===== src/rtl/apb2axi_lite_32_64.sv =====
// APB completer to AXI4-Lite manager bridge: one 32-bit APB transfer becomes
// one 64-bit AXI4-Lite transaction, and the AXI response completes the APB access.
module apb2axi_lite_32_64 #(
  parameter int unsigned ADDR_WIDTH     = 32,
  parameter int unsigned AXI_DATA_WIDTH = 64,
  parameter int unsigned APB_DATA_WIDTH = 32
) (
  input  logic                          clk_i,
  input  logic                          rst_ni,
  input  logic                          psel_i,
  input  logic                          penable_i,
  input  logic                          pwrite_i,
  input  logic [ADDR_WIDTH-1:0]         paddr_i,
  input  logic [APB_DATA_WIDTH-1:0]     pwdata_i,
  input  logic [APB_DATA_WIDTH/8-1:0]   pstrb_i,
  input  logic [2:0]                    pprot_i,
  output logic [APB_DATA_WIDTH-1:0]     prdata_o,
  output logic                          pready_o,
  output logic                          pslverr_o,
  output logic                          aw_valid_o,
  input  logic                          aw_ready_i,
  output logic [ADDR_WIDTH-1:0]         aw_addr_o,
  output logic [2:0]                    aw_prot_o,
  output logic                          w_valid_o,
  input  logic                          w_ready_i,
  output logic [AXI_DATA_WIDTH-1:0]     w_data_o,
  output logic [AXI_DATA_WIDTH/8-1:0]   w_strb_o,
  input  logic                          b_valid_i,
  output logic                          b_ready_o,
  input  logic [1:0]                    b_resp_i,
  output logic                          ar_valid_o,
  input  logic                          ar_ready_i,
  output logic [ADDR_WIDTH-1:0]         ar_addr_o,
  output logic [2:0]                    ar_prot_o,
  input  logic                          r_valid_i,
  output logic                          r_ready_o,
  input  logic [AXI_DATA_WIDTH-1:0]     r_data_i,
  input  logic [1:0]                    r_resp_i
);

  localparam int unsigned STRB_W = APB_DATA_WIDTH / 8;

  // Only the 32 -> 64 width pairing is supported.
  if (AXI_DATA_WIDTH != 64) begin : g_bad_axi_width
    $error("apb2axi_lite_32_64: AXI_DATA_WIDTH must be 64");
  end
  if (APB_DATA_WIDTH != 32) begin : g_bad_apb_width
    $error("apb2axi_lite_32_64: APB_DATA_WIDTH must be 32");
  end

  typedef enum logic [2:0] {
    S_IDLE,
    S_WR,
    S_B,
    S_RD,
    S_R,
    S_RESP
  } state_e;

  state_e                    state_q, state_d;
  logic                      aw_done_q, aw_done_d;
  logic                      w_done_q, w_done_d;
  logic                      capture;
  logic                      resp_err;
  logic                      rdata_load;
  logic [APB_DATA_WIDTH-1:0] rdata_lane;

  logic [ADDR_WIDTH-1:0]     addr_q;
  logic [APB_DATA_WIDTH-1:0] wdata_q;
  logic [STRB_W-1:0]         strb_q;
  logic [2:0]                prot_q;

  // Only bit 1 of a response distinguishes error from success.
  logic unused_resp_lsb;
  assign unused_resp_lsb = b_resp_i[0] ^ r_resp_i[0];

  assign rdata_lane = addr_q[2] ? r_data_i[AXI_DATA_WIDTH-1 -: APB_DATA_WIDTH]
                                : r_data_i[APB_DATA_WIDTH-1:0];

  // AXI payload comes straight from the capture registers, stable while valid.
  assign aw_addr_o = addr_q;
  assign ar_addr_o = addr_q;
  assign aw_prot_o = prot_q;
  assign ar_prot_o = prot_q;
  assign w_data_o  = {wdata_q, wdata_q};
  assign w_strb_o  = addr_q[2] ? {strb_q, STRB_W'(0)} : {STRB_W'(0), strb_q};

  // State register and AW/W completion flags.
  always_ff @(posedge clk_i) begin
    if (!rst_ni) begin
      state_q   <= S_IDLE;
      aw_done_q <= 1'b0;
      w_done_q  <= 1'b0;
    end else begin
      state_q   <= state_d;
      aw_done_q <= aw_done_d;
      w_done_q  <= w_done_d;
    end
  end

  // Next-state logic; AXI inputs only matter in their own wait state.
  always_comb begin
    state_d    = state_q;
    aw_done_d  = aw_done_q;
    w_done_d   = w_done_q;
    capture    = 1'b0;
    resp_err   = 1'b0;
    rdata_load = 1'b0;
    unique case (state_q)
      S_IDLE: begin
        if (psel_i && penable_i) begin
          capture   = 1'b1;
          aw_done_d = 1'b0;
          w_done_d  = 1'b0;
          state_d   = pwrite_i ? S_WR : S_RD;
        end
      end
      S_WR: begin
        if (aw_valid_o && aw_ready_i) aw_done_d = 1'b1;
        if (w_valid_o && w_ready_i)   w_done_d  = 1'b1;
        if (aw_done_d && w_done_d)    state_d   = S_B;
      end
      S_B: begin
        if (b_valid_i) begin
          resp_err = b_resp_i[1];
          state_d  = S_RESP;
        end
      end
      S_RD: begin
        if (ar_valid_o && ar_ready_i) state_d = S_R;
      end
      S_R: begin
        if (r_valid_i) begin
          resp_err   = r_resp_i[1];
          rdata_load = 1'b1;
          state_d    = S_RESP;
        end
      end
      S_RESP:  state_d = S_IDLE;
      default: state_d = S_IDLE;
    endcase
  end

  // Registered handshake outputs, decoded from the upcoming state.
  always_ff @(posedge clk_i) begin
    if (!rst_ni) begin
      aw_valid_o <= 1'b0;
      w_valid_o  <= 1'b0;
      b_ready_o  <= 1'b0;
      ar_valid_o <= 1'b0;
      r_ready_o  <= 1'b0;
      pready_o   <= 1'b0;
      pslverr_o  <= 1'b0;
      prdata_o   <= '0;
    end else begin
      aw_valid_o <= (state_d == S_WR) && !aw_done_d;
      w_valid_o  <= (state_d == S_WR) && !w_done_d;
      b_ready_o  <= (state_d == S_B);
      ar_valid_o <= (state_d == S_RD);
      r_ready_o  <= (state_d == S_R);
      pready_o   <= (state_d == S_RESP);
      pslverr_o  <= resp_err;
      if (rdata_load) prdata_o <= rdata_lane;
    end
  end

  // Capture the APB access phase payload.
  always_ff @(posedge clk_i) begin
    if (!rst_ni) begin
      addr_q  <= '0;
      wdata_q <= '0;
      strb_q  <= '0;
      prot_q  <= '0;
    end else if (capture) begin
      addr_q  <= paddr_i;
      wdata_q <= pwdata_i;
      strb_q  <= pstrb_i;
      prot_q  <= pprot_i;
    end
  end

endmodule


===== config.mk =====
export PLATFORM = ihp-sg13g2
export DESIGN_NAME = apb2axi_lite_32_64
export DESIGN_NICKNAME = d
export VERILOG_FILES = /design/src/rtl/apb2axi_lite_32_64.sv
export SDC_FILE = /design/constraint.sdc
export NUM_CORES = 1
export LEC_CHECK = 0
export BUFFER_PORTS_ARGS = -buffer_cell sg13g2_buf_2
export CORE_MARGIN = 20
export CORE_UTILIZATION = 46
export CTS_CLUSTER_SIZE = 6
export DETAILED_ROUTE_END_ITERATION = 16
export PLACE_DENSITY = 0.87
export SYNTH_ARGS = -nofsm -noshare
export SYNTH_HDL_FRONTEND = slang
export SYNTH_SLANG_ARGS = --single-unit
export TNS_END_PERCENT = 50

===== constraint.sdc =====
create_clock -name clk_i -period 3.2 [get_ports clk_i]
set_clock_uncertainty 0.05 [all_clocks]
set_input_delay 0.16 -clock clk_i [delete_from_list [all_inputs] [get_ports clk_i]]
set_output_delay 0.16 -clock clk_i [all_outputs]
set_load 0.005 [all_outputs]

===== ihp-sg13g2_excerpts/config.mk =====
# Some lines of ihp-sg13g2/config.mk
# A value set with ?= is a default, which the design's own settings replace.
export DONT_USE_CELLS += \
sg13g2_lgcp_1 \
sg13g2_sighold \
sg13g2_slgcp_1 \
sg13g2_dfrbp_2
export IO_PLACER_V ?= Metal2
export IO_PLACER_H ?= Metal3
export MIN_ROUTING_LAYER    ?= Metal2
export MAX_ROUTING_LAYER    ?= Metal5

===== ihp-sg13g2_excerpts/tech.lef =====
# Some lines of ihp-sg13g2/lef/sg13g2_tech.lef
LAYER Metal2
  TYPE ROUTING ;
  DIRECTION VERTICAL ;
  PITCH 0.48 ;
  WIDTH 0.20 ;
END Metal2
LAYER Metal3
  TYPE ROUTING ;
  DIRECTION HORIZONTAL ;
  PITCH 0.42 ;
  WIDTH 0.20 ;
END Metal3
LAYER Metal4
  TYPE ROUTING ;
  DIRECTION VERTICAL ;
  PITCH 0.48 ;
  WIDTH 0.20 ;
END Metal4
LAYER Metal5
  TYPE ROUTING ;
  DIRECTION HORIZONTAL ;
  PITCH 0.42 ;
  WIDTH 0.20 ;
END Metal5
# Some lines of ihp-sg13g2/lef/sg13g2_stdcell.lef
SITE CoreSite
  CLASS CORE ;
  SIZE 0.48 BY 3.78 ;
END CoreSite

===== ihp-sg13g2_excerpts/setRC.tcl =====
# Some lines of ihp-sg13g2/setRC.tcl
# Resistance in kohm and capacitance in pF, per um of wire. Final timing uses extracted values instead.
set_layer_rc -layer Metal2 -resistance 2.53519E-03 -capacitance 1.69121E-04
set_layer_rc -layer Metal3 -resistance 1.54329E-03 -capacitance 1.82832E-04
set_layer_rc -layer Metal4 -resistance 6.31424E-04 -capacitance 1.66454E-04
set_layer_rc -layer Metal5 -resistance 6.84051E-04 -capacitance 8.57431E-05
set_wire_rc -signal -resistance 2.07259E-03 -capacitance 1.73072E-04
set_wire_rc -clock -resistance 2.48603E-03 -capacitance 1.44812E-04

===== ihp-sg13g2_excerpts/cells.lib =====
/* An excerpt, not the whole library; the values are those that the flow read. Cells: for some kinds
   of gate, the type with the most total area after synthesis (run 1). It also covers part of the
   worst setup path after layout (run 1). Some of that path's arcs have their delay table, with only
   the index points near the path's slews and loads. Other cells, attributes and tables are omitted.
   */
/* ihp-sg13g2/lib/sg13g2_stdcell_typ_1p20V_25C.lib */
library (sg13g2_stdcell_typ_1p20V_25C) {
  delay_model : table_lookup;
  capacitive_load_unit (1,pf);
  leakage_power_unit : "1pW";
  time_unit : "1ns";
  voltage_unit : "1V";
  input_threshold_pct_fall : 50;
  input_threshold_pct_rise : 50;
  nom_temperature : 25;
  nom_voltage : 1.2;
  output_threshold_pct_fall : 50;
  output_threshold_pct_rise : 50;
  slew_lower_threshold_pct_fall : 20;
  slew_lower_threshold_pct_rise : 20;
  slew_upper_threshold_pct_fall : 80;
  slew_upper_threshold_pct_rise : 80;
  operating_conditions (sg13g2_stdcell_typ_1p20V_25C) {
    process : 1;
    temperature : 25;
    voltage : 1.2;
  }
  lu_table_template (TIMING_DELAY_7x7ds1) {
    variable_1 : input_net_transition;
    variable_2 : total_output_net_capacitance;
  }
  cell (sg13g2_a21oi_1) {
    area : 9.072;
    cell_leakage_power : 114.477;
    pin (Y) {
      direction : "output";
      function : "!((A1*A2)+B1)";
      max_capacitance : 0.3;
      timing () {
        related_pin : "A1";
        timing_sense : negative_unate;
        timing_type : combinational;
        cell_rise (TIMING_DELAY_7x7ds1) {
          index_1 ("0.0186, 0.0966");
          index_2 ("0.001, 0.0234, 0.039");
          values ( \
            "0.0469102, 0.178703, 0.268736", \
            "0.0726478, 0.211162, 0.301619" \
          );
        }
      }
    }
    pin (A1) {
      direction : "input";
      capacitance : 0.00301392;
    }
    pin (A2) {
      direction : "input";
      capacitance : 0.00304949;
    }
    pin (B1) {
      direction : "input";
      capacitance : 0.00287829;
    }
  }
  cell (sg13g2_buf_1) {
    area : 7.2576;
    cell_leakage_power : 110.317;
    pin (X) {
      direction : "output";
      function : "A";
      max_capacitance : 0.3;
      timing () {
        related_pin : "A";
        timing_sense : positive_unate;
        timing_type : combinational;
        cell_rise (TIMING_DELAY_7x7ds1) {
          index_1 ("0.0966, 0.174, 0.3294, 0.6408, 1.263");
          index_2 ("0.0234, 0.039, 0.0648, 0.108");
          values ( \
            "0.149228, 0.192875, 0.26469, 0.385024", \
            "0.170779, 0.214343, 0.286279, 0.406452", \
            "0.202704, 0.246186, 0.317797, 0.437829", \
            "0.249008, 0.292117, 0.363637, 0.483223", \
            "0.315172, 0.358203, 0.429152, 0.5489" \
          );
        }
      }
    }
    pin (A) {
      direction : "input";
      capacitance : 0.00226339;
    }
  }
  cell (sg13g2_dfrbpq_1) {
    area : 48.9888;
    cell_leakage_power : 510.516;
    pin (Q) {
      direction : "output";
      function : "IQ";
      max_capacitance : 0.3;
      timing () {
        related_pin : "CLK";
        timing_sense : non_unate;
        timing_type : rising_edge;
        cell_fall (TIMING_DELAY_7x7ds1) {
          index_1 ("0.0186, 0.0966");
          index_2 ("0.0234, 0.039, 0.0648");
          values ( \
            "0.209118, 0.243731, 0.300859", \
            "0.246853, 0.281603, 0.338701" \
          );
        }
      }
    }
    pin (CLK) {
      direction : "input";
      capacitance : 0.00276968;
    }
    pin (D) {
      direction : "input";
      capacitance : 0.00141962;
    }
    pin (RESET_B) {
      direction : "input";
      capacitance : 0.00508666;
    }
    ff (IQ,IQN) {
      clear : "RESET_B'";
      clocked_on : "CLK";
      next_state : "D";
    }
  }
  cell (sg13g2_dlygate4sd3_1) {
    area : 16.3296;
    pin (X) {
      direction : "output";
      function : "A";
      max_capacitance : 0.3;
      timing () {
        related_pin : "A";
        timing_sense : positive_unate;
        timing_type : combinational;
        cell_rise (TIMING_DELAY_7x7ds1) {
          index_1 ("0.0186, 0.0966, 0.174");
          index_2 ("0.001, 0.0234, 0.039");
          values ( \
            "0.345051, 0.422955, 0.467798", \
            "0.385669, 0.463611, 0.508373", \
            "0.415674, 0.493533, 0.53849" \
          );
        }
      }
    }
    pin (A) {
      direction : "input";
      capacitance : 0.00150175;
    }
  }
  cell (sg13g2_mux2_1) {
    area : 18.144;
    cell_leakage_power : 246.339;
    pin (X) {
      direction : "output";
      function : "(!S*A0)+(S*A1)";
      max_capacitance : 0.3;
    }
    pin (A0) {
      direction : "input";
      capacitance : 0.00278055;
    }
    pin (A1) {
      direction : "input";
      capacitance : 0.00288461;
    }
    pin (S) {
      direction : "input";
      capacitance : 0.00505031;
    }
  }
  cell (sg13g2_nand3_1) {
    area : 9.072;
    pin (Y) {
      direction : "output";
      function : "!(A*B*C)";
      max_capacitance : 0.3;
      timing () {
        related_pin : "C";
        timing_sense : negative_unate;
        timing_type : combinational;
        cell_fall (TIMING_DELAY_7x7ds1) {
          index_1 ("0.0966, 0.174, 0.3294");
          index_2 ("0.001, 0.0234");
          values ( \
            "0.0828929, 0.223763", \
            "0.099889, 0.250183", \
            "0.123249, 0.295429" \
          );
        }
      }
    }
    pin (A) {
      direction : "input";
      capacitance : 0.00287977;
    }
    pin (B) {
      direction : "input";
      capacitance : 0.00300949;
    }
    pin (C) {
      direction : "input";
      capacitance : 0.00297917;
    }
  }
  cell (sg13g2_nor3_2) {
    area : 16.3296;
    pin (Y) {
      direction : "output";
      function : "!(A+B+C)";
      max_capacitance : 0.6;
      timing () {
        related_pin : "A";
        timing_sense : negative_unate;
        timing_type : combinational;
        cell_rise (TIMING_DELAY_7x7ds1) {
          index_1 ("0.0966, 0.174");
          index_2 ("0.0468, 0.078, 0.1296");
          values ( \
            "0.301871, 0.439684, 0.66699", \
            "0.323608, 0.461461, 0.688967" \
          );
        }
      }
    }
    pin (A) {
      direction : "input";
      capacitance : 0.00575969;
    }
    pin (B) {
      direction : "input";
      capacitance : 0.0057518;
    }
    pin (C) {
      direction : "input";
      capacitance : 0.00557185;
    }
  }
}

**Cells and area after synthesis (run 1), for the excerpt's cell types**

Instances and area:

| cell | number | area (um2) |
|---|---|---|
| dfrbpq_1 | 115 | 5,633.7 |
| mux2_1 | 42 | 762.0 |
| buf_1 | 100 | 725.8 |
| a21oi_1 | 65 | 589.7 |
| nand3_1 | 61 | 553.4 |
| nor3_2 | 31 | 506.2 |
| other types (24) | 212 | 1,887.0 |
| total | 626 | 10,657.8 |

**Worst setup path after layout (run 1), arc by arc**

With extracted wires. A load is pins plus wire; the timer also models wire resistance, so a delay can differ from the table's value at that load.

- Path kind: reg-to-reg
- Clock arrival at the launching flip-flop: 0.3630 ns

Arc by arc:

| cell | pins | transitions | wire delay to the input (ns) | input slew (ns) | load capacitance (pF) | arc delay (ns) |
|---|---|---|---|---|---|---|
| dfrbpq_1 | CLK -> Q | rise -> fall | 0.0000 | 0.0218 | 0.0393 | 0.2456 |
| nor3_2 | A -> Y | fall -> rise | 0.0007 | 0.1255 | 0.0542 | 0.3416 |
| buf_1 | A -> X | rise -> rise | 0.0008 | 0.3613 | 0.0443 | 0.2646 |
| buf_1 | A -> X | rise -> rise | 0.0004 | 0.1864 | 0.0303 | 0.1924 |
| buf_1 | A -> X | rise -> rise | 0.0004 | 0.1301 | 0.0356 | 0.1926 |
| nand3_1 | C -> Y | rise -> fall | 0.0003 | 0.1510 | 0.0052 | 0.1222 |
| a21oi_1 | A1 -> Y | fall -> rise | 0.0000 | 0.0806 | 0.0036 | 0.0834 |
| dlygate4sd3_1 | A -> X | rise -> rise | 0.0000 | 0.0643 | 0.0034 | 0.3773 |

- Data arrival time: 2.1856 ns
- Data required time: 3.3991 ns
- Path slack: 1.2135 ns

==> flow_summary.json, run 1 <==
{
  "wl_per_cell_microns": 29.16,
  "clock_sinks": 115,
  "die_h_microns": 192.2,
  "vias": 6261,
  "wl_metal4_microns": 1917,
  "rsz0062_at_grt": "no",
  "clock_latency_ns": 0.37,
  "core-area_sq_mm": 0.02236,
  "start_kind": "flip-flop",
  "fin_nets": 1293,
  "cts_max_level": 5,
  "drv_fanout": 1,
  "ys_types": 30,
  "crit_type": "reg -> reg",
  "postRouteAntennaNets": 0,
  "drv_cap": 0,
  "drive_above_1_share": 0.3550,
  "slowest_stage": "dlygate4sd3_1",
  "hpwl_microns": 23830,
  "area_growth_pct": 57.25,
  "postCtsResizedCells": 0,
  "die_w_microns": 192.2,
  "placed_area_sq_mm": 0.01396,
  "final_cells": 1155,
  "grt_usage": 0.1179,
  "ios": 330,
  "io_buffer_count": 327,
  "rows": 39,
  "top_layer_used": "Metal5",
  "final-hold-violation-count": 0,
  "path_common_cell": "buf_1",
  "status": "finished, violations left",
  "worstPathMaxFanout": 8,
  "routed_wl_microns": 33680,
  "grt_max_degree": 17,
  "crit_chain": "nor3_2 > buf_1 > buf_1 > buf_1 > nand3_1 > a21oi_1 > dlygate4sd3_1",
  "period_share": 0.6208,
  "min_period_ns": 1.986,
  "pwr_density_cell_mw_per_mm2": 273.0,
  "drc": 0,
  "yosysWarnings": 1,
  "viasPerCell": 5.421,
  "syn_area_per_cell_sq_um": 17.03,
  "ys.flop_type": "dfrbpq_1",
  "cp.arrival_ns": 2.19,
  "crit_buf_inv": 4,
  "hp-class": "in -> reg",
  "grt-ovfl-total": 0,
  "drv_slew": 0,
  "max-slew-margin-rel": 0.8559,
  "synth-seq-area-share": 0.5286,
  "drt_iter0_drc": 466,
  "violations": "max-fanout violations",
  "clockBufferDepth": 3,
  "cts_made_buffers": 49,
  "taps": 0,
  "p_leak_uw": 0.5165,
  "die_area_sq_mm": 0.03695,
  "post-place-cells": 1018,
  "cts_tree": "built",
  "antenna_found_initial": 0,
  "worst_setup_path_end_kind": "flip-flop",
  "finalSetupTns_ns": 0,
  "crit_family": "buffers and inverters",
  "postCtsSetupBuffers": 0,
  "grt_pass1_wl_microns": 48410,
  "n_antenna_cell": 0,
  "root_buffer": "buf_8",
  "finalSetupViolCount": 0,
  "crit_required_ns": 3.40,
  "wl_metal2_microns": 17790,
  "gp_congestion": 0.6303,
  "start_util": 0.4766,
  "clkSlewWorstSetupHoldPaths_ns": 0.02,
  "grt_pass1_vias": 6282,
  "max_stage_delay_ns": 0.38,
  "metal3_length_microns": 13970,
  "filler_cell_count": 879,
  "worst_pin_slew_ns": 0.3613,
  "synth-seq-cells": 115,
  "synth_area_sq_mm": 0.01066,
  "ir_worst_vdd_uv": 3828,
  "fmax_ghz": 0.5034,
  "first_pass_iters": 5,
  "syn_inst": 626,
  "final_area_sq_mm": 0.01676
}
power by group:
part           switching (uW)  total (uW)  internal [uW]
clock network             590        2080           1490
logic                     212         433            221
registers                33.4        2060           2030
total                     836        4580           3740
cell type report:
cell class                      instances  area [sq um]  area share
Clock buffer                           49          1504     0.08975
Clock inverter                         13         70.76    0.004222
Inverter                                2         12.70   0.0007578
Multi-Input combinational cell        388          3997      0.2385
Sequential cell                       115          5634      0.3361
Tie cell                              115         834.6     0.04980
Timing Repair Buffer                  473          4707      0.2808
flip-flops by register name, summed over array words and instances, names as in the netlist:
name        count
ar_valid_o      1
pslverr_o       1
w_done_q        1
ar_addr_o      32
r_ready_o       1
w_valid_o       1
aw_done_q       1
ar_prot_o       3
aw_valid_o      1
prdata_o       32
strb_q          4
state_q         3
b_ready_o       1
pready_o        1
wdata_q        32
through the flow:
stage,power (uW),worst slack [ns],util,hold WS [ns]
4_1_cts,4569,1.249,0.7481,0.0007305
3_5_place_dp,2430,1.455,0.6243,0.2533
2_1_floorplan,2263,2.171,-,0.2177
6_report,4576,1.214,0.7495,0.01754
5_1_grt,4708,1.071,0.7495,0.005632
3_3_place_gp,2419,1.522,0.6243,0.2490
final timing paths:
check	startpoint	endpoint	slack, ns	cells after the start
hold / removal	b_valid_i	b_ready_o	0.02	4
hold reg to reg	ar_addr_o[16]	ar_addr_o[16]	0.26	2
setup reg to reg	state_q[0]	ar_addr_o[17]	1.21	7
setup / recovery	state_q[0]	ar_addr_o[17]	1.21	7
logic make-up (layout without fill, tap and decap cells):
group | after synthesis | count (layout) | share of synthesized area
compound gates | 74 | 74 | 0.06503
flops | 115 | 115 | 0.5286
buf+inv | 122 | 537 | 0.09568
simple gates | 272 | 272 | 0.2385
other cells | 1 | 115 | 0.0006810
mux | 42 | 42 | 0.07150
what timing repair did:
item	in CTS	in global routing
hold buffers	73	2
endpoints found under the setup margin	0	0
endpoints found under the hold margin	71	2
per-layer routing:
metal / vias to the layer above / track usage
Metal5: - / 0
Metal4: 2 / 0.007191
Metal3: 289 / 0.1709
Metal2: 2874 / 0.3107
Metal1: 3096 / -
worst reg2reg max path, stage by stage (launching register included):
cell and delay [ns]:
dfrbpq_1 0.25, nor3_2 0.34, buf_1 0.27, buf_1 0.19, buf_1 0.19, nand3_1 0.12
a21oi_1 0.08, dlygate4sd3_1 0.38
cell usage after synthesis (2+ instances only):
library cell / number / area [sq um]
nor2b_1: 5 / 45.36
nand2_1: 64 / 464.5
dfrbpq_1: 115 / 5634
o21ai_1: 4 / 36.29
nand3_1: 61 / 553.4
nor2_1: 38 / 275.8
nor3_1: 36 / 326.6
buf_2: 10 / 90.72
a21o_1: 3 / 38.10
mux2_1: 42 / 762.0
buf_8: 5 / 117.9
buf_4: 5 / 72.58
a21oi_1: 65 / 589.7
or2_1: 2 / 18.14
a221oi_1: 2 / 29.03
nor3_2: 31 / 506.2
buf_1: 100 / 725.8
nor4_1: 3 / 32.66
nand3b_1: 3 / 38.10
nand2b_1: 4 / 36.29
and2_1: 19 / 172.4
cells in the final DEF (no fill, tap or decap), types with 5 or more instances in the layout:
| cell type | count |
|---|---|
| nor3_2 | 31 |
| nand2_1 | 64 |
| nand3_1 | 61 |
| buf_1 | 71 |
| buf_2 | 327 |
| nor2_1 | 38 |
| inv_1 | 14 |
| a21oi_1 | 65 |
| dlygate4sd3_1 | 75 |
| buf_8 | 33 |
| dfrbpq_1 | 115 |
| and2_1 | 19 |
| nor3_1 | 36 |
| mux2_1 | 42 |
| tiehi | 115 |
| buf_16 | 16 |
| nor2b_1 | 5 |
No activity file was read; power rests on OpenSTA's default activity.
==> run 2, diff against run 1 <==
CORE_UTILIZATION = 43   (was 46)
PLACE_DENSITY = 0.85   (was 0.87)
clock period = 1.6 ns   (was 3.2 ns; I/O delays follow)
==> run 2 against run 1 <==
Net effect: the flow still finishes with violations (max-fanout violations); via count is 9.1% higher; sequential share of layout area fell by 2.2 points; final area increased by 7.2%; die area increased by 5.5%; power rose by 100%; combinational power grew 140%; critical path depth fell by 2; fmax increased by 33%; register-to-register slack worse by 1.1 ns; utilization grew 0.72 points; wire length increased by 13%; critical path type unchanged; largest power group unchanged; highest routed layer unchanged.
==> flow_summary.json, run 2 (same netlist as run 1, synthesis figures left out) <==
{
  "wl_per_cell_microns": 30.91,
  "worstPathMaxFanout": 8,
  "dp_slack_ns": 0.1926,
  "rrSetupSlack_ns": 0.10,
  "clock_sinks": 115,
  "start_util": 0.4491,
  "fin_nets": 1368,
  "grt_pass1_vias": 6796,
  "layout_commonest_cell": "buf_2",
  "p_leak_uw": 0.5567,
  "io_buffer_count": 327,
  "crit_type": "reg -> reg",
  "finalSetupViolCount": 0,
  "rows": 40,
  "clockBufferDepth": 3,
  "drc": 0,
  "drv_slew": 0,
  "final-hold-violation-count": 0,
  "drv_cap": 0,
  "die_area_sq_mm": 0.03898,
  "drv_fanout": 1,
  "first_pass_iters": 5,
  "rsz0062_at_grt": "no",
  "core-area_sq_mm": 0.02373,
  "routed_wl_microns": 38020,
  "vias": 6832,
  "gp_congestion": 0.6311,
  "r2r-end": "prdata_o[0]",
  "ir_worst_vdd_uv": 5458,
  "postCtsSetupBuffers": 0,
  "pwr_density_cell_mw_per_mm2": 518.5,
  "cts_made_buffers": 49,
  "die_w_microns": 197.4,
  "grt_usage": 0.1266,
  "ios": 330,
  "area_growth_pct": 68.50,
  "cts_tree": "built",
  "metal3_length_microns": 14560,
  "crit_path_end": "prdata_o[0]",
  "wl_metal2_microns": 20540,
  "cp-startpoint": "ar_addr_o[2]",
  "hpwl_microns": 24110,
  "max-slew-margin-rel": 0.8907,
  "crit_required_ns": 1.79,
  "r2r_cells": 5,
  "layout_common_cells": "buf_2, dlygate4sd3_1, tiehi, dfrbpq_1, buf_1",
  "cts_max_level": 5,
  "worst_setup_path_end_kind": "flip-flop",
  "drt_iter0_drc": 627,
  "hp-class": "in -> reg",
  "min_period_ns": 1.497,
  "antenna_found_initial": 0,
  "grt-ovfl-total": 0,
  "drive_above_1_share": 0.3415,
  "die_h_microns": 197.4,
  "fmax_ghz": 0.6682,
  "postRouteAntennaNets": 0,
  "finalSetupTns_ns": 0,
  "worst_pin_slew_ns": 0.2740,
  "grt_max_degree": 17,
  "worst_slack_ns": 0.1035,
  "violations": "max-fanout violations",
  "rr_startpoint": "ar_addr_o[2]",
  "clkSlewWorstSetupHoldPaths_ns": 0.02,
  "viasPerCell": 5.554,
  "status": "finished, violations left",
  "clock_latency_ns": 0.37,
  "cp.arrival_ns": 1.69,
  "root_buffer": "buf_8",
  "start_kind": "flip-flop",
  "grt_pass1_wl_microns": 54430,
  "period_share": 0.9353,
  "wl_metal4_microns": 2821,
  "n_antenna_cell": 0,
  "taps": 0
}
## run 2: repair_timing
| item | 4_1_cts | 5_1_grt |
|---|---|---|
| setup endpoints to repair | 0 | 22 |
| endpoints found under the hold margin | 111 | 0 |
| resized for setup | 0 | 3 |
| hold buffers | 142 | 0 |
## run 2: power breakdown
part           switching [uW]  internal, uW  total [uW]
clock                    1180          2980        4170
combinational             461           562        1020
sequential               66.1          4060        4120
## run 2: final cells by class
class | instances | area [sq um]
Inverter | 2 | 12.70
Sequential cell | 115 | 5636
Multi-Input combinational cell | 388 | 3997
Tie cell | 115 | 834.6
Clock inverter | 13 | 70.76
Timing Repair Buffer | 548 | 5904
Fill cell | 882 | 5773
Clock buffer | 49 | 1504
## run 2: worst min-delay path by stage
stage                             from      endpoint  slack (ns)  depth (start not counted)
after global placement      paddr_i[1]  ar_addr_o[1]        0.20                          3
after CTS                  r_data_i[1]   prdata_o[1]        0.01                          4
final                        r_valid_i   prdata_o[1]        0.04                          5
after detailed placement  pwdata_i[28]   wdata_q[28]        0.21                          3
after global routing         r_valid_i   prdata_o[1]        0.04                          5
after floorplan            r_resp_i[1]     pslverr_o        0.14                          2
## run 2: worst max-delay path, cell delays in order (launching register included)
cell	delay, ns
dfrbpq_2	0.26
buf_1	0.23
mux2_1	0.22
dlygate4sd3_1	0.40
nor3_1	0.14
nor3_1	0.07
## run 2: routing by layer
| layer | global-route usage | vias up | part of all wire |
|---|---|---|---|
| Metal5 | 0 | - | 0.0026 |
| Metal4 | 0.01434 | 13 | 0.074 |
| Metal3 | 0.1705 | 404 | 0.38 |
| Metal2 | 0.3430 | 3172 | 0.54 |
| Metal1 | - | 3243 | - |
## run 2: through the flow
| step | hold WS (ns) | instance area, sq um | instances | util | power, uW |
|---|---|---|---|---|---|
| 2_1_floorplan | 0.1377 | 11490 | 740 | - | 4525 |
| 3_3_place_gp | 0.2008 | 14060 | 1026 | 0.5924 | 4850 |
| 3_5_place_dp | 0.2071 | 14060 | 1026 | 0.5924 | 4873 |
| 4_1_cts | 0.01004 | 17950 | 1230 | 0.7565 | 9256 |
| 5_1_grt | 0.03806 | 17960 | 1230 | 0.7567 | 9582 |
| 6_report | 0.03920 | 17960 | 1230 | 0.7567 | 9311 |
==> run 3, diff against run 2 <==
ABC_AREA = 1   (was not set)
CORE_UTILIZATION = 42   (was 43)
==> run 3 against run 2 <==
Net effect: the flow still finishes with violations (max-fanout violations); largest cell class unchanged; area after synthesis down 4.2%; clock power about the same; worst hold slack worse by 0.024 ns; final area down 2.6%; global-route usage down 0.53 points; first-iteration DRC count down 12%; power up 1.5%.
==> flow_summary.json, run 3 <==
{
  "worstPathMaxFanout": 7,
  "area_growth_pct": 71.17,
  "drv_slew": 0,
  "pwr-share-clk": 0.442,
  "viasPerCell": 5.304,
  "drc": 0,
  "min_period_ns": 1.539,
  "grt_usage": 0.1212,
  "crit_chain": "nor2_2 > nand2_2 > buf_1 > buf_1 > o21ai_1 > dlygate4sd3_1 > a21oi_1",
  "drive_above_1_share": 0.3233,
  "whs_path_depth": 4,
  "path_common_cell": "buf_1",
  "yosysWarnings": 1,
  "root_buffer": "buf_8",
  "gp_congestion": 0.6269,
  "drt_iter0_drc": 554,
  "syn_area_per_cell_sq_um": 15.74,
  "fmax_ghz": 0.6499,
  "clock_sinks": 115,
  "drv_fanout": 1,
  "cts_max_level": 5,
  "die_h_microns": 196.0,
  "yosys.area.top_type": "dfrbpq_1",
  "synth_comb_area_leader": "compound AO/OA/AOI/OAI gates",
  "crit_cells": 7,
  "r2r-end": "wdata_q[27]",
  "postCtsSetupBuffers": 0,
  "finalHoldWorstSlack_ns": 0.01517,
  "hpwl_microns": 22670,
  "worst_pin_slew_ns": 0.2092,
  "die_w_microns": 196.0,
  "p_leak_uw": 0.5748,
  "io_buffer_count": 327,
  "syn_inst": 649,
  "grt_pass1_vias": 6615,
  "drv_cap": 0,
  "synth-seq-area-share": 0.5515,
  "ios": 330,
  "wl_metal4_microns": 2120,
  "crit_required_ns": 1.79,
  "violations": "max-fanout violations",
  "synth_xor_area_frac": 0,
  "sequentialPowerShare": 0.445,
  "synth.area.top_cells": "dfrbpq_1, a21oi_1, o21ai_1, buf_1, inv_1",
  "wl_metal2_microns": 18750,
  "taps": 0,
  "worst_setup_path_end_kind": "flip-flop",
  "max_stage_delay_ns": 0.39,
  "comb_power_share": 0.113,
  "crit_family": "buffers and inverters",
  "start_util": 0.4344,
  "utilization": 0.7436,
  "cp-startpoint": "state_q[0]",
  "hold_end": "ar_addr_o[10]",
  "antenna_found_initial": 0,
  "switching_share": 0.1877,
  "synth_top_area_frac": 0.5515,
  "crit_type": "reg -> reg",
  "finalSetupTns_ns": 0,
  "routed_wl_microns": 36020,
  "rsz0062_at_grt": "yes",
  "min_from": "rst_ni",
  "metal3_length_microns": 15160,
  "max-slew-margin-rel": 0.9166,
  "regArea_sq_mm": 0.005634,
  "first_pass_iters": 4,
  "pwr_density_cell_mw_per_mm2": 540.7,
  "core-area_sq_mm": 0.02351,
  "cts_made_buffers": 49,
  "cp.arrival_ns": 1.72,
  "grt_pass1_wl_microns": 52260,
  "cts_tree": "built",
  "postRouteAntennaNets": 0,
  "synth_area_sq_mm": 0.01022,
  "ys_top_cells_by_count": "a21oi_1, dfrbpq_1, o21ai_1",
  "synth-seq-cells": 115,
  "clkSlewWorstSetupHoldPaths_ns": 0.02,
  "rows": 40,
  "hp-class": "in -> reg",
  "filler_cell_count": 890,
  "ys_types": 18,
  "status": "finished, violations left",
  "vias": 6678,
  "p_int_uw": 7679,
  "layout_commonest_cell": "buf_2",
  "period_share": 0.9617,
  "synth_simple_gate_area_frac": 0.07496,
  "grt-ovfl-total": 0,
  "p_total_uw": 9454,
  "clockBufferDepth": 3,
  "ir_worst_vdd_uv": 4336,
  "multiInputGateArea_sq_mm": 0.003083,
  "crit_buf_inv": 3,
  "rr_startpoint": "state_q[0]",
  "switchingPower_uw": 1774,
  "r2r_cells": 7,
  "fin_nets": 1397,
  "synth-compound-area-share": 0.2258,
  "grt_max_degree": 17,
  "layout_common_cells": "buf_2, dlygate4sd3_1, a21oi_1, dfrbpq_1, tiehi",
  "final-hold-violation-count": 0,
  "yosysMostFrequentCell": "a21oi_1",
  "rrSetupSlack_ns": 0.06,
  "ys.flop_type": "dfrbpq_1",
  "wl_per_cell_microns": 28.61,
  "n_antenna_cell": 0,
  "slowest_stage": "dlygate4sd3_1",
  "muxShareOfSynthArea": 0,
  "clock_latency_ns": 0.36,
  "die_area_sq_mm": 0.03840,
  "finalSetupViolCount": 0,
  "start_kind": "flip-flop"
}
==> run 3: logic make-up after synthesis <==
family	after synthesis
AOI/OAI and AO/OA	244
buffers and inverters	196
DFF	115
and+or+nand+nor	93
other	1
==> run 3: worst max-delay path by stage <==
stage / to / slack, ns
floorplan: prdata_o[15] / 0.61
global placement: wdata_q[14] / 0.35
detailed placement: wdata_q[7] / 0.33
CTS: wdata_q[27] / 0.06
global route: pslverr_o / -0.06
finish: wdata_q[27] / 0.06
==> run 3: what timing repair did <==
action | in CTS | in global routing
endpoints found under the hold margin | 112 | 0
hold buffers | 143 | 0
endpoints found under the setup margin | 0 | 3
gates resized for setup | 0 | 3
==> run 3: power groups by stage <==
stage / logic (uW) / clock network (uW) / registers (uW)
5_1_grt: 1150 / 4360 / 4220
2_1_floorplan: 366 / 0 / 4200
3_3_place_gp: 722 / 0 / 4220
4_1_cts: 1000 / 4180 / 4200
6_report: 1070 / 4180 / 4210
3_5_place_dp: 739 / 0 / 4220
==> run 3: final cells by class <==
cell class / instances / area share
Tie cell: 115 / 0.04773
Sequential cell: 115 / 0.3222
Multi-Input combinational cell: 337 / 0.1763
Timing Repair Buffer: 546 / 0.3372
Inverter: 84 / 0.02646
Clock inverter: 13 / 0.004047
Clock buffer: 49 / 0.08602
==> run 3: metrics by stage <==
stage | area, sq um | instances | setup WS [ns]
after floorplan | 11040 | 763 | 0.6084
after global placement | 13560 | 1054 | 0.3510
after detailed placement | 13560 | 1054 | 0.3304
after CTS | 17470 | 1259 | 0.06245
after global routing | 17490 | 1259 | -0.05821
final | 17490 | 1259 | 0.06121
==> run 3: metal layers <==
layer	share of wire	up-vias	track usage
Metal5	0.000028	-	0
Metal4	0.059	2	0.008030
Metal3	0.42	321	0.1786
Metal2	0.52	3106	0.3149
Metal1	-	3249	-
==> run 3: tightest hold or removal path: stages <==
cell	delay (ns)
buf_2	0.10
buf_1	0.11
o21ai_1	0.05
a21oi_1	0.04
